$ cat src/rtl/ttt_pkg.sv
// Shared types and constants for the tic-tac-toe game controller.
// Imported by the controller top and the win checker.
package ttt_pkg;

  typedef enum logic [1:0] {
    PLAY  = 2'd0,
    CHECK = 2'd1,
    OVER  = 2'd2
  } state_e;

  typedef enum logic [1:0] {
    NONE = 2'b00,
    XWIN = 2'b01,
    OWIN = 2'b10,
    DRAW = 2'b11
  } winner_e;

  localparam logic [8:0] WIN_MASK [0:7] = '{
    9'h007, 9'h038, 9'h1C0,
    9'h049, 9'h092, 9'h124,
    9'h111, 9'h054
  };

  localparam logic [8:0] FULL_BOARD = 9'h1FF;

  // Bit positions in the packed button vector.
  localparam int B_RIGHT = 0;
  localparam int B_LEFT  = 1;
  localparam int B_DOWN  = 2;
  localparam int B_UP    = 3;
  localparam int B_SEL   = 4;
  localparam int B_NEW   = 5;

endpackage

$ cat src/rtl/ttt_game_ctrl_win_check.sv
// Combinational three-in-a-row detector.
// Flags a win when the board covers any of the eight lines.
import ttt_pkg::*;

module ttt_win_check (
  input  logic [8:0] board,
  output logic       win
);

  // OR of the eight line-coverage tests
  always_comb begin
    win = 1'b0;
    for (int i = 0; i < 8; i++) begin
      if ((board & WIN_MASK[i]) == WIN_MASK[i]) win = 1'b1;
    end
  end

endmodule

$ cat src/rtl/ttt_game_ctrl.sv
// Tic-tac-toe game state: cursor, placement, turns, win/draw.
// Buttons are edge-detected; all outputs come from flops.
import ttt_pkg::*;

module ttt_game_ctrl #(
  parameter int START_CELL = 4,
  parameter bit X_FIRST    = 1'b1
) (
  input  logic       clk,
  input  logic       rst,
  input  logic       btn_up,
  input  logic       btn_down,
  input  logic       btn_left,
  input  logic       btn_right,
  input  logic       btn_sel,
  input  logic       btn_new,
  output logic [8:0] xi,
  output logic [8:0] oi,
  output logic [8:0] cr,
  output logic       go,
  output logic [1:0] winner,
  output logic       turn
);

  localparam logic [1:0] ROW0  = 2'(START_CELL / 3);
  localparam logic [1:0] COL0  = 2'(START_CELL % 3);
  localparam logic       TURN0 = ~X_FIRST;

  state_e     state_q, state_d;
  winner_e    winner_q, winner_d;
  logic [1:0] row_q, row_d;
  logic [1:0] col_q, col_d;
  logic [8:0] xi_q, xi_d;
  logic [8:0] oi_q, oi_d;
  logic       turn_q, turn_d;
  logic       go_q, go_d;
  logic [5:0] prev_q, prev_d;

  logic [5:0] btn_v;
  logic [5:0] press;
  logic [3:0] cell_idx;
  logic [8:0] cur_bit;
  logic [8:0] mover_board;
  logic       win;

  assign btn_v = {btn_new, btn_sel, btn_up,
                  btn_down, btn_left, btn_right};
  assign press = btn_v & ~prev_q;

  assign cell_idx = ({2'b00, row_q} * 4'd3)
                  + {2'b00, col_q};
  assign cur_bit  = 9'd1 << cell_idx;

  // Only the side that just moved can have completed a line.
  assign mover_board = turn_q ? oi_q : xi_q;

  ttt_win_check u_win (
    .board (mover_board),
    .win   (win)
  );

  // Next-state: one action per cycle, new game first
  always_comb begin
    state_d  = state_q;
    winner_d = winner_q;
    row_d    = row_q;
    col_d    = col_q;
    xi_d     = xi_q;
    oi_d     = oi_q;
    turn_d   = turn_q;
    go_d     = go_q;
    prev_d   = btn_v;
    if (press[B_NEW]) begin
      state_d  = PLAY;
      winner_d = NONE;
      row_d    = ROW0;
      col_d    = COL0;
      xi_d     = '0;
      oi_d     = '0;
      turn_d   = TURN0;
      go_d     = 1'b0;
    end else begin
      unique case (state_q)
        PLAY: begin
          priority case (1'b1)
            press[B_SEL]: begin
              if (((xi_q | oi_q) & cur_bit) == '0) begin
                if (turn_q) oi_d = oi_q | cur_bit;
                else        xi_d = xi_q | cur_bit;
                state_d = CHECK;
              end
            end
            press[B_UP]:
              row_d = (row_q == 2'd0) ? 2'd2 : row_q - 2'd1;
            press[B_DOWN]:
              row_d = (row_q == 2'd2) ? 2'd0 : row_q + 2'd1;
            press[B_LEFT]:
              col_d = (col_q == 2'd0) ? 2'd2 : col_q - 2'd1;
            press[B_RIGHT]:
              col_d = (col_q == 2'd2) ? 2'd0 : col_q + 2'd1;
            default: ;
          endcase
        end
        CHECK: begin
          if (win) begin
            winner_d = turn_q ? OWIN : XWIN;
            go_d     = 1'b1;
            state_d  = OVER;
          end else if ((xi_q | oi_q) == FULL_BOARD) begin
            winner_d = DRAW;
            go_d     = 1'b1;
            state_d  = OVER;
          end else begin
            turn_d  = ~turn_q;
            state_d = PLAY;
          end
        end
        OVER: ;
        default: state_d = PLAY;
      endcase
    end
  end

  // State and output registers with synchronous reset
  always_ff @(posedge clk) begin
    if (rst) begin
      state_q  <= PLAY;
      winner_q <= NONE;
      row_q    <= ROW0;
      col_q    <= COL0;
      xi_q     <= '0;
      oi_q     <= '0;
      turn_q   <= TURN0;
      go_q     <= 1'b0;
      prev_q   <= '1;
    end else begin
      state_q  <= state_d;
      winner_q <= winner_d;
      row_q    <= row_d;
      col_q    <= col_d;
      xi_q     <= xi_d;
      oi_q     <= oi_d;
      turn_q   <= turn_d;
      go_q     <= go_d;
      prev_q   <= prev_d;
    end
  end

  assign xi     = xi_q;
  assign oi     = oi_q;
  assign cr     = cur_bit;
  assign go     = go_q;
  assign winner = winner_q;
  assign turn   = turn_q;

endmodule

$ cat config.mk
export PLATFORM = ihp-sg13g2
export DESIGN_NAME = ttt_game_ctrl
export DESIGN_NICKNAME = d
export VERILOG_FILES = /design/src/rtl/ttt_pkg.sv /design/src/rtl/ttt_game_ctrl_win_check.sv /design/src/rtl/ttt_game_ctrl.sv
export SDC_FILE = /design/constraint.sdc
export NUM_CORES = 1
export LEC_CHECK = 0
export BUFFER_PORTS_ARGS = -buffer_cell sg13g2_buf_2
export CAP_MARGIN = 15
export CORE_MARGIN = 22
export CORE_UTILIZATION = 32
export CTS_CLUSTER_DIAMETER = 50
export DETAILED_ROUTE_END_ITERATION = 8
export PLACE_DENSITY = 0.58
export SLEW_MARGIN = 25
export SYNTH_ARGS = -nofsm -noshare
export SYNTH_HDL_FRONTEND = slang
export SYNTH_SLANG_ARGS = --single-unit
$ cat constraint.sdc
create_clock -name clk -period 3.67 [get_ports clk]
set_clock_uncertainty 0.2 [all_clocks]
set_input_delay 0.1835 -clock clk [delete_from_list [all_inputs] [get_ports clk]]
set_output_delay 0.1835 -clock clk [all_outputs]
set_load 0.005 [all_outputs]
; ---- Word-level counts from Yosys, hierarchy flattened
; Index checks and enable logic that the tools add are counted.
[op_classes]
addsub = 5
n_bitwise = 13
n_mux = 27
shifts = 1
n_eq_ne = 15
n_mul = 1
reduce_logical = 15
[ops]
columns = op, count
row1 = $mux 2, 15
row2 = $or 9x9->9, 3
row3 = $eq 3x3->1 const B, 8
row4 = $mux 1, 10
row5 = $and 9x9->9, 1
row6 = $eq 9x9->1 const B, 1
row7 = $logic_not 9->1, 1
row8 = $mux 9, 1
row9 = $reduce_and 3->1, 3
row10 = $shl 1x4->9 const A, 1
row11 = $reduce_and 4->1, 2
row12 = $not 1->1, 7
row13 = $and 6x6->6, 1
row14 = $eq 2x2->1 const B, 3
row15 = $logic_not 2->1, 3
row16 = $not 6->6, 1
row17 = $pmux 2 s3, 1
row18 = $reduce_bool 2->1, 3
row19 = $reduce_and 5->1, 1
row20 = $add 2x1->2 const B, 2
row21 = $add 4x2->4, 1
row22 = $mul 2x2->4 const B, 1
row23 = $ne 2x2->1 const B, 2
row24 = $sub 2x1->2 const B, 2
row25 = other kinds (3), 3
[totals]
in_bits = 8
elab_cells = 86
register_bits = 34
output_inout_bits = 31

; ---- Longest topological paths before layout
; Gate-level depths: netlist (run 1).
[logic_depth]
word_depth = 12
depth_mapped = 10

; ---- By module
; From an unflattened synthesis (run 1), not the netlist that was laid out.
[unflattened]
cells_unflattened = 228
hier_area_um2 = 3590.5
[modules_own_cells]
columns = mod, cells_each, n_inst, area_per_inst_um2
row1 = ttt_game_ctrl, 219, 1, 3500.0
row2 = ttt_win_check, 9, 1, 90.6

; ---- Worst setup path after synthesis (run 1)
; No wires, ideal clock.
[synth_path]
path_kind = register -> register
start = register row_q[0]
end = register xi_q[6] (netlist: xi[6])
period_less_slack_ns = 1.307
path_slack_ns = 2.363
n_path_buf = 1
setup_ns = 0.128
arrival_ns = 0.979
path_stages_with_launch = 10
path_cell_list = dfrbpq_1 > nor2_2 > nand2_2 > inv_2 > nand2_1 > nand4_1 > nor4_2 > nand2b_1 > buf_4 > o21ai_1
[synth_between]
elab_chain_len = 6
[synth_rtl]
columns = item, line
row1 = from (decl), ttt_game_ctrl.sv:31  ; logic [1:0] row_q, row_d;
row2 = from (signal assigned), ttt_game_ctrl.sv:139  ; row_q <= row_d;
row3 = $mul 2x2->4, ttt_game_ctrl.sv:50  ; assign cell_idx = ({2'b00, row_q} * 4'd3)
row4 = $add 4x2->4, ttt_game_ctrl.sv:51  ; + {2'b00, col_q};
row5 = $shl 1x4->9, ttt_game_ctrl.sv:52  ; assign cur_bit = 9'd1 << cell_idx;
row6 = via cr[0], ttt_game_ctrl.sv:19  ; output logic [8:0] cr,
row7 = $and 9x9->9, ttt_game_ctrl.sv:87  ; if (((xi_q | oi_q) & cur_bit) == '0) begin
row8 = $logic_not 9->1, ttt_game_ctrl.sv:87
row9 = $reduce_and 4->1 (no source line), --
row10 = to (signal assigned), ttt_game_ctrl.sv:141  ; xi_q <= xi_d;
row11 = to (decl), ttt_game_ctrl.sv:33  ; logic [8:0] xi_q, xi_d;
; The timed path passes the listed nets, and every way through them passes these cells.
; A chain may end at the register's enable or synchronous reset.

; ---- Worst setup path after layout (run 1)
[layout_path]
start = input btn_new
end = register xi_q[3] (netlist: xi[3])
[layout_between]
elab_chain_len = 2
[layout_rtl]
columns = item, line
row1 = from (decl), ttt_game_ctrl.sv:16  ; input logic btn_new,
row2 = $and 6x6->6, ttt_game_ctrl.sv:48  ; assign press = btn_v & ~prev_q;
row3 = $reduce_or 2->1 (no source line), --
; No other way between the ends.

==> results of run 1 <==
## final cells by class
cell class                      count  share of cell area, %
Inverter                           19                  2.515
Multi-Input combinational cell    159                  35.21
Tie cell                           34                  5.898
Sequential cell                    34                  39.81
Timing Repair Buffer               56                  12.66
Clock buffer                        9                  3.122
Clock inverter                      6                 0.7806
## report_power, final
group	switching, mW	internal, mW
clock	0.0923	0.0946
sequential	0.00361	0.502
combinational	0.0319	0.0228
total	0.128	0.620
## worst max path at each step
stage	from	end	slack, ns	cells after the start
6_report	btn_new	xi[3]$_SDFFE_PP0P_	1.84	9
5_1_grt	btn_new	xi[3]$_SDFFE_PP0P_	1.75	9
3_3_place_gp	row_q[1]$_SDFFE_PP0P_	xi[6]$_SDFFE_PP0P_	1.97	8
3_5_place_dp	row_q[1]$_SDFFE_PP0P_	xi[3]$_SDFFE_PP0P_	1.90	10
2_1_floorplan	row_q[0]$_SDFFE_PP1P_	xi[6]$_SDFFE_PP0P_	2.36	9
4_1_cts	btn_new	xi[3]$_SDFFE_PP0P_	1.85	9
## registers in the layout, summed over array words and instances, names as in the netlist
register and cells:
col_q 2, prev_q 6, row_q 2, state_q 2
xi 9, turn 1, winner 2, go 1
oi 9
## tightest hold or removal path, stage by stage
cell and delay (ns):
buf_2 0.07, nor4_2 0.04, nand4_1 0.06, nor4_2 0.06
## through the flow
stage	area [um^2]	total power, mW	hold slack, ns
6_report	4184	0.7478	0.02128
5_1_grt	4184	0.7802	0.01320
4_1_cts	4184	0.7558	0.01363
3_5_place_dp	3923	0.5624	0.08956
3_3_place_gp	3923	0.5619	0.08628
2_1_floorplan	3574	0.5461	0.07506
## metal layers
| metal | wire length (um) | vias to the layer above | part of all wire, % |
|---|---|---|---|
| Metal1 | - | 931 | - |
| Metal2 | 3797 | 750 | 52 |
| Metal3 | 3310 | 21 | 46 |
| Metal4 | 133 | 0 | 1.8 |
| Metal5 | 0 | - | 0 |
## cells in the final DEF (no fill, tap or decap), types with 3 or more instances in the layout
cell / instances
buf_2: 38
dfrbpq_1: 34
tiehi: 34
nand2_1: 33
o21ai_1: 25
inv_1: 24
or2_1: 16
buf_1: 12
a22oi_1: 11
nor2b_1: 10
nand2b_1: 10
buf_4: 9
nor2_1: 8
a21oi_1: 8
nand3_1: 7
nor3_1: 7
nand4_1: 6
dlygate4sd3_1: 6
and2_1: 3
## logic make-up after synthesis
logic type / share of synthesized area (%)
AO/OA/AOI/OAI: 12.99
XOR/XNOR: 0.4353
buffers and inverters: 5.659
flip-flops: 49.95
multiplexers: 0.5441
other: 0.2177
AND/OR/NAND/NOR: 30.20
## repair_timing
item,CTS,global route
hold buffers,6,0
endpoints found under the hold margin,6,0
gates resized for setup,0,0
==> impl_metrics.csv, run 1 <==
group,metric,value,unit
logic_synthesis,synth_flop_cell,"dfrbpq_1",
logic_synthesis,ys_seq_area_share,49.95,%
layout,n_antenna_cell,0,
cts,clk_pin_slew_worst_paths,0.04,ns
global_routing,metal2_usage,12.22,%
global_routing,track_usage,4.872,%
logic_synthesis,yosysWarnings,1,
setup_path,start_kind,"input pin",
setup_path,crit_type,"in2reg",
flow_run,maxCapViolations,0,
logic_synthesis,yosysTopAreaCell,"dfrbpq_1",
global_routing,gr-usage-metal3,7.788,%
power,peakVddDrop,4382,uV
die,die-height,146.1,um
hold_path,hold_path.class,"in2reg",
logic_synthesis,syn_avg_cell_area,15.16,um^2
global_routing,grt_pass1_vias,1753,
sta,min_period_over_period,49.89,%
logic_synthesis,synthTopCellsByArea,"dfrbpq_1 (50%), nand2_1 (7.2%), o21ai_1 (6.8%)",
die,initial_utilization,33.35,%
place,place_hpwl,5700,um
setup_path,crit_top_cell,"nor4_2",
global_routing,gr-total-overflow,0,
setup_path,worst_ep_arrival_time,1.72,ns
sta,rsz0062_at_grt,"no",
outcome,outcome,"complete, no violations",
die,dieArea,21340,um^2
setup_path,cp_slowest_cell,"dlygate4sd3_1",
cts,cts_inserted_buffers,9,
place,dp_slack,1.903,ns
logic_synthesis,syn-cell-area,3335,um^2
die,rows,26,
sta,hold_viol,0,
cts,postCtsSetupBuffers,0,
global_routing,antenna_found_initial,0,
sta,tightest_slew,0.2670,ns
setup_path,crit_path_cell_trace,"dlygate4sd3_1 > buf_2 > nor2b_1 > nor4_2 > nand4_1 > nor4_2 > nand2b_1 > buf_1 > o21ai_1",
layout,multi_input_area,1473,um^2
place,dp.cells,296,
sta,layout_setup_ws,1.839,ns
cts,cts_tree,"done",
setup_path,cp_max_fo,6,
place,finalWeightedCongestion,0.5142,
cts,clock-sinks,34,
setup_path,ff2ff_setup_slack,1.86,ns
logic_synthesis,yosysMostFrequentCell,"dfrbpq_1",
routing,route.vias.total,1702,
layout,seqCellArea,1666,um^2
global_routing,grt_pass1_wl,11310,um
logic_synthesis,synth.top_cell.area_share,49.95,%
routing,final_antenna_net_count,0,
sta,drv_fanout,0,
logic_synthesis,synth_seq_cells,34,
sta,final_max_slew_viol_count,0,
die,die_w,146.1,um
setup_path,r2r_end,"xi[3]$_SDFFE_PP0P_",
setup_path,cp-end-kind,"flop",
routing,dr.first_iter.drc_count,96,
logic_synthesis,synth.distinct_cells,31,
global_routing,busiest_layer,"Metal2",
global_routing,grt_start_max_net_pins,9,
global_routing,globalRoutemetal4Util,0,%
setup_path,critPathMaxStageDelay,0.36,ns
layout,layout.cells.non_filler,317,
setup_path,worstPathRequired,3.56,ns
setup_path,reg2reg_from,"row_q[1]$_SDFFE_PP0P_",
die,core_region_area,10000,um^2
sta,fmax,546.1,MHz
sta,setup_tns,0,ns
power,p_per_area,178.7,nW/um^2
routing,wl_per_cell,22.84,um
cts,cts-root-buf,"buf_4",
routing,first_pass_iters,4,
routing,wl,7240,um
power,p_leak,373.7,nW
die,ios,39,
cts,htree_num_levels,3,
setup_path,rr_worst_depth,10,
sta,max_slew_margin,89.35,%
setup_path,path_delay_family,"simple AND/OR/NAND/NOR gates",
setup_path,path_buf_inv,3,
sta,setup_viol,0,
layout,utilization,41.84,%
die,tapCellCount,0,
layout,nets,321,
hold_path,worst_hold_path.num_cells,4,
routing,vias_per_cell,5.369,
layout,post_route_cells_drive_above_1_share,16.72,%
layout,fillers,657,
place,portBuffers,38,
hold_path,min_from,"rst",
cts,clock_latency,0.22,ns
cts,clk_path_buf_depth,2,
hold_path,hold-path-endpoint,"state_q[0]$_SDFFE_PP0P_",
routing,drc,0,
sta,layout_min_cycle_time,1.831,ns
layout,area_growth,25.46,%
logic_synthesis,synthTopCellsByCount,"dfrbpq_1 (34), nand2_1 (33), o21ai_1 (25)",
logic_synthesis,syn_inst,220,
No activity file was read; power rests on OpenSTA's default activity.
==> run 2, diff against run 1 <==
clock period = 1.81 ns   (was 3.67 ns; I/O delays follow)
==> run 2 against run 1 <==
Compared with the run above:
- utilization up 0.33 points
- clock-buffer cell count unchanged
- worst hold slack better by 0.074 ns
- combinational power up 100%
- global-route usage up 0.052 points
- design area up 0.78%
- critical path depth unchanged
- power up 100%
- setup slack worse by 1.7 ns
- sequential power up 100%
- routed wire length about the same
- clock power up 110%
- critical endpoint is now oi[3]$_SDFFE_PP0P_
==> impl_metrics.csv, run 2 (synthesis results as in run 1) <==
group,metric,value,unit
cts,clock-sinks,34,
cts,cts_tree,"done",
die,core_region_area,10000,um^2
sta,setup_tns,0,ns
power,p_leak,370.5,nW
setup_path,cp_max_fo,7,
hold_path,worst_hold_path.num_cells,2,
layout,n_antenna_cell,0,
global_routing,track_usage,4.923,%
hold_path,hold_path.class,"reg2reg",
routing,wl,7234,um
setup_path,worstPathRequired,1.70,ns
global_routing,antenna_found_initial,0,
setup_path,worst_ep_arrival_time,1.56,ns
sta,rsz0062_at_grt,"no",
global_routing,grt_start_max_net_pins,9,
sta,drv_fanout,0,
place,place_hpwl,5743,um
flow_run,maxCapViolations,0,
cts,clk_path_buf_depth,2,
global_routing,grt_pass1_vias,1776,
routing,route.vias.total,1697,
layout,nets,324,
cts,cts-root-buf,"buf_4",
layout,fin_area,4217,um^2
cts,clock_latency,0.24,ns
die,dieArea,21340,um^2
setup_path,cp_slowest_cell,"dlygate4sd3_1",
routing,dr.first_iter.drc_count,77,
setup_path,rr_worst_depth,9,
sta,min_period_over_period,91.84,%
setup_path,cp-end-kind,"flop",
sta,layout_min_cycle_time,1.662,ns
routing,first_pass_iters,4,
setup_path,critPathMaxStageDelay,0.36,ns
die,rows,26,
routing,dr_wl_metal4,122,um
routing,wl_metal3,3265,um
layout,final_cell_mix,"buf_2 (39), dfrbpq_1 (34), tiehi (34)",
power,p_per_area,361.1,nW/um^2
sta,fmax,601.6,MHz
routing,drc,0,
global_routing,gr-total-overflow,0,
cts,cts_inserted_buffers,9,
layout,post_route_cells_drive_above_1_share,16.88,%
die,tapCellCount,0,
setup_path,start_kind,"input pin",
place,portBuffers,38,
global_routing,grt_pass1_wl,11440,um
sta,setup_viol,0,
power,peakVddDrop,4324,uV
cts,htree_num_levels,3,
die,die-height,146.1,um
outcome,outcome,"complete, no violations",
routing,wl_metal2,3847,um
setup_path,crit_top_cell,"nor4_2",
place,finalWeightedCongestion,0.5120,
cts,clk_pin_slew_worst_paths,0.04,ns
sta,hold_viol,0,
cts,postCtsSetupBuffers,0,
place,postPlaceCellArea,3939,um^2
sta,max_slew_margin,90.40,%
setup_path,crit_type,"in2reg",
routing,final_antenna_net_count,0,
sta,tightest_slew,0.2407,ns
die,die_w,146.1,um
die,initial_utilization,33.35,%
setup_path,crit_path_cell_trace,"dlygate4sd3_1 > buf_2 > nor2b_1 > nor4_2 > nand4_1 > nor4_2 > nand2_2 > buf_1 > o21ai_1",
layout,layout_commonest_cell,"buf_2",
routing,vias_per_cell,5.303,
routing,wl_per_cell,22.61,um
die,ios,39,
sta,final_max_slew_viol_count,0,
layout,area_growth,26.44,%
-- run 2: cell types whose count changed in the layout (fill, tap and decap cells not counted), sizes merged --
cell,previous run,this run
buf,59,61
dlygate4sd3,6,7
-- run 2: final cells by class --
class / count / area (um^2)
Tie cell: 34 / 246.8
Clock buffer: 9 / 130.6
Multi-Input combinational cell: 159 / 1473
Fill cell: 664 / 5784
Clock inverter: 6 / 32.66
Timing Repair Buffer: 59 / 562.5
Inverter: 19 / 105.2
Sequential cell: 34 / 1666
-- run 2: routing by layer --
layer	up-vias	part of all wire (%)	GRT usage (%)
Metal3	19	45	8.149
Metal4	0	1.7	0.06488
Metal2	745	53	11.92
Metal5	-	0	0
Metal1	933	-	-
-- run 2: path summary, 6_finish.rpt --
path | start | end | slack [ns]
max | btn_new | oi[3]$_SDFFE_PP0P_ | 0.15
min | go$_SDFFE_PP0P_ | go$_SDFFE_PP0P_ | 0.09
max reg2reg | col_q[1]$_SDFFE_PP0P_ | oi[3]$_SDFFE_PP0P_ | 0.18
min reg2reg | go$_SDFFE_PP0P_ | go$_SDFFE_PP0P_ | 0.09
-- run 2: metrics by stage --
| stage | hold slack (ns) | setup WS [ns] | total power [mW] | utilization, % | cells |
|---|---|---|---|---|---|
| 2_1_floorplan | -0.004332 | 0.5031 | 1.107 | - | 253 |
| 3_3_place_gp | 0.06742 | 0.2249 | 1.139 | 39.39 | 298 |
| 3_5_place_dp | 0.07023 | 0.2021 | 1.140 | 39.39 | 298 |
| 4_1_cts | 0.09692 | 0.1391 | 1.537 | 42.16 | 320 |
| 5_1_grt | 0.1233 | 0.04958 | 1.586 | 42.16 | 320 |
| 6_report | 0.09480 | 0.1478 | 1.523 | 42.16 | 320 |
-- run 2: what timing repair did --
action | CTS | global route
gates resized for setup | 0 | 0
hold buffers | 7 | 0
endpoints found under the hold margin | 9 | 0
-- run 2: power by group --
part / switching, mW / internal (mW) / total (mW)
Combinational: 0.0625 / 0.0481 / 0.111
Clock: 0.193 / 0.192 / 0.385
Sequential: 0.00881 / 1.02 / 1.03
Total: 0.264 / 1.26 / 1.52
-- run 2: worst max-delay path: cells and delay by family --
kind / cells / cell delay, ns
buffers and inverters: 3 / 0.61
AND/OR/NAND/NOR: 5 / 0.73
AO/OA/AOI/OAI: 1 / 0.12
==> run 3, diff against run 2 <==
GPL_TIMING_DRIVEN = 0   (was default)
SYNTH_HIERARCHICAL = 1   (was default)
==> run 3 against run 2 <==
Compared with the run above:
- sequential share of layout area shrank 4.3 points
- routed wire length grew 7.7%
- area after synthesis grew 7.7%
- flip-flop and latch count is the same
- cell count grew 7.5%
- fmax shrank 4.7%
- utilization grew 1.8 points
- clock power shrank 1%
- largest power group unchanged
- register-to-register slack lost 0.06 ns
- combinational power grew 50%
==> impl_metrics.csv, run 3 <==
group,metric,value,unit
setup_path,path_buf_inv,6,
sta,hold_viol,0,
setup_path,cp_max_fo,8,
global_routing,grt_start_max_net_pins,9,
setup_path,start_kind,"input pin",
setup_path,worstSetupPathDepth,10,
layout,nets,348,
sta,layout_min_cycle_time,1.745,ns
cts,clock_latency,0.23,ns
global_routing,track_usage,5.001,%
die,core_region_area,10780,um^2
setup_path,cp_slowest_cell,"dlygate4sd3_1",
cts,clock-sinks,34,
layout,utilization,43.96,%
routing,dr_wl_metal4,85,um
logic_synthesis,yosysMostFrequentCell,"dfrbpq_1",
global_routing,grt_pass1_vias,1909,
sta,final_max_slew_viol_count,0,
routing,wl_per_cell,22.66,um
setup_path,worst_ep_arrival_time,1.64,ns
layout,layout.cells.non_filler,344,
routing,vias_per_cell,5.442,
logic_synthesis,syn_inst,228,
place,place_hpwl,6111,um
layout,n_antenna_cell,0,
setup_path,path_delay_family,"buffers and inverters",
die,rows,27,
sta,tightest_slew,0.2842,ns
outcome,outcome,"complete, no violations",
sta,max_slew_margin,88.66,%
layout,layout_commonest_cell,"buf_2",
routing,dr.first_iter.drc_count,85,
setup_path,rr_worst_depth,9,
place,finalWeightedCongestion,0.4871,
die,dieArea,22480,um^2
die,die_w,149.9,um
sta,whs,0.03693,ns
routing,wl,7794,um
layout,post_route_cells_drive_above_1_share,20.64,%
routing,drc,0,
setup_path,worstPathRequired,1.71,ns
global_routing,antenna_found_initial,0,
logic_synthesis,syn-cell-area,3591,um^2
routing,wl_metal3,3514,um
power,p_per_area,332.3,nW/um^2
routing,first_pass_iters,4,
logic_synthesis,yosysWarnings,4,
cts,cts-root-buf,"buf_4",
setup_path,critPathMaxStageDelay,0.36,ns
flow_run,maxCapViolations,0,
global_routing,gr-total-overflow,0,
logic_synthesis,synth_seq_cells,34,
logic_synthesis,synth_flop_cell,"dfrbpq_1",
setup_path,ff2ff_setup_slack,0.12,ns
die,ios,39,
power,peakVddDrop,2928,uV
logic_synthesis,syn_avg_cell_area,15.75,um^2
power,p_leak,396.2,nW
sta,min_period_over_period,96.41,%
logic_synthesis,synth.top_cell.area_share,46.39,%
sta,setup_viol,0,
place,portBuffers,38,
setup_path,crit_type,"in2reg",
logic_synthesis,synthTopCellsByArea,"dfrbpq_1 (46%), nand2_1 (5.1%), a21oi_1 (4.3%)",
cts,cts_tree,"done",
layout,final_cell_mix,"buf_2 (40), tiehi (34), dfrbpq_1 (33)",
logic_synthesis,synthTopCellsByCount,"dfrbpq_1 (34), nand2_1 (25), nor2_1 (18)",
power,p_total,1.574,mW
die,tapCellCount,0,
routing,route.vias.total,1872,
global_routing,grt_pass1_wl,12020,um
place,postPlaceCellArea,4262,um^2
logic_synthesis,yosysTopAreaCell,"dfrbpq_1",
cts,htree_num_levels,3,
logic_synthesis,synth.distinct_cells,32,
cts,clk_path_buf_depth,2,
sta,drv_fanout,0,
routing,wl_metal2,4194,um
die,initial_utilization,33.32,%
logic_synthesis,ys_seq_area_share,46.39,%
routing,final_antenna_net_count,0,
setup_path,crit_path_cell_trace,"dlygate4sd3_1 > buf_2 > a21o_1 > buf_4 > buf_1 > nor4_1 > nand4_1 > buf_4 > buf_1 > o21ai_1",
hold_path,hold_path.class,"in2reg",
layout,area_growth,31.94,%
place,dp.cells,311,
sta,fmax,573.1,MHz
setup_path,cp-end-kind,"flop",
die,die-height,149.9,um
cts,clk_pin_slew_worst_paths,0.04,ns
cts,cts_inserted_buffers,9,
hold_path,worst_hold_path.num_cells,4,
layout,fin_area,4737,um^2
## run 3: cell count changes after synthesis, moves of 5 or more
cell,previous run,this run
nor4_1,2,7
a22oi_1,11,4
nor2_1,8,18
mux2_1,1,8
nand2_1,33,25
inv_1,18,13
or2_1,16,9
a21oi_1,8,17
o21ai_1,25,15
## run 3: path summary, 6_finish.rpt
kind | from | end
setup / recovery | btn_new | xi[4]$_SDFFE_PP0P_
hold / removal | rst | turn$_SDFFE_PP0P_
setup reg to reg | row_q[0]$_SDFFE_PP1P_ | xi[4]$_SDFFE_PP0P_
hold reg to reg | go$_SDFFE_PP0P_ | go$_SDFFE_PP0P_
## run 3: tightest hold or removal path: cells and delay by family
kind / cells / cell delay, ns
AND/OR/NAND/NOR: 2 / 0.15
AO/OA/AOI/OAI: 1 / 0.10
buffers and inverters: 1 / 0.09
## run 3: metal layers
metal / vias up / GRT usage (%) / part of all wire [%]
Metal3: 25 / 8.152 / 45
Metal2: 839 / 12.31 / 54
Metal4: 0 / 0.04203 / 1.1
Metal5: - / 0 / 0
Metal1: 1008 / - / -
## run 3: kinds of logic after synthesis
group,after synthesis,synth area share [%]
AND/OR/NAND/NOR,116,30.77
buffers and inverters,26,6.519
AO/OA/AOI/OAI,39,10.46
flip-flops,34,46.39
other,1,0.2021
XOR/XNOR,4,1.617
multiplexers,8,4.043
## run 3: layout make-up
type                    count  area [um^2]
tie cells                  34        246.8
clock inverters             6        32.66
fillers                   695         6040
inverters                  13        70.76
plain buffers              12        172.4
multi-input cells         167         1686
clock buffers               9        130.6
repair buffers             69        731.2
flip-flops and latches     34         1667
## run 3: per-stage QoR
stage / setup slack [ns] / TNS [ns]
2_1_floorplan: 0.08531 / 0
3_3_place_gp: -0.3083 / -1.375
3_5_place_dp: -0.4461 / -2.029
4_1_cts: 0.02522 / 0
5_1_grt: -0.0003062 / -0.0003062
6_report: 0.06500 / 0
## run 3: what timing repair did
| action | 4_1_cts | 5_1_grt |
|---|---|---|
| hold endpoints to repair | 7 | 0 |
| pin swaps | 2 | 4 |
| gates resized for setup | 6 | 5 |
| hold buffers | 13 | 0 |
| setup buffers | 2 | 4 |
| setup endpoints to repair | 5 | 13 |
## run 3: power by group
group	total (mW)	internal (mW)	switching, mW
Sequential	1.03	1.02	0.00687
Clock	0.381	0.192	0.189
Combinational	0.166	0.0821	0.0836
Total	1.57	1.29	0.280
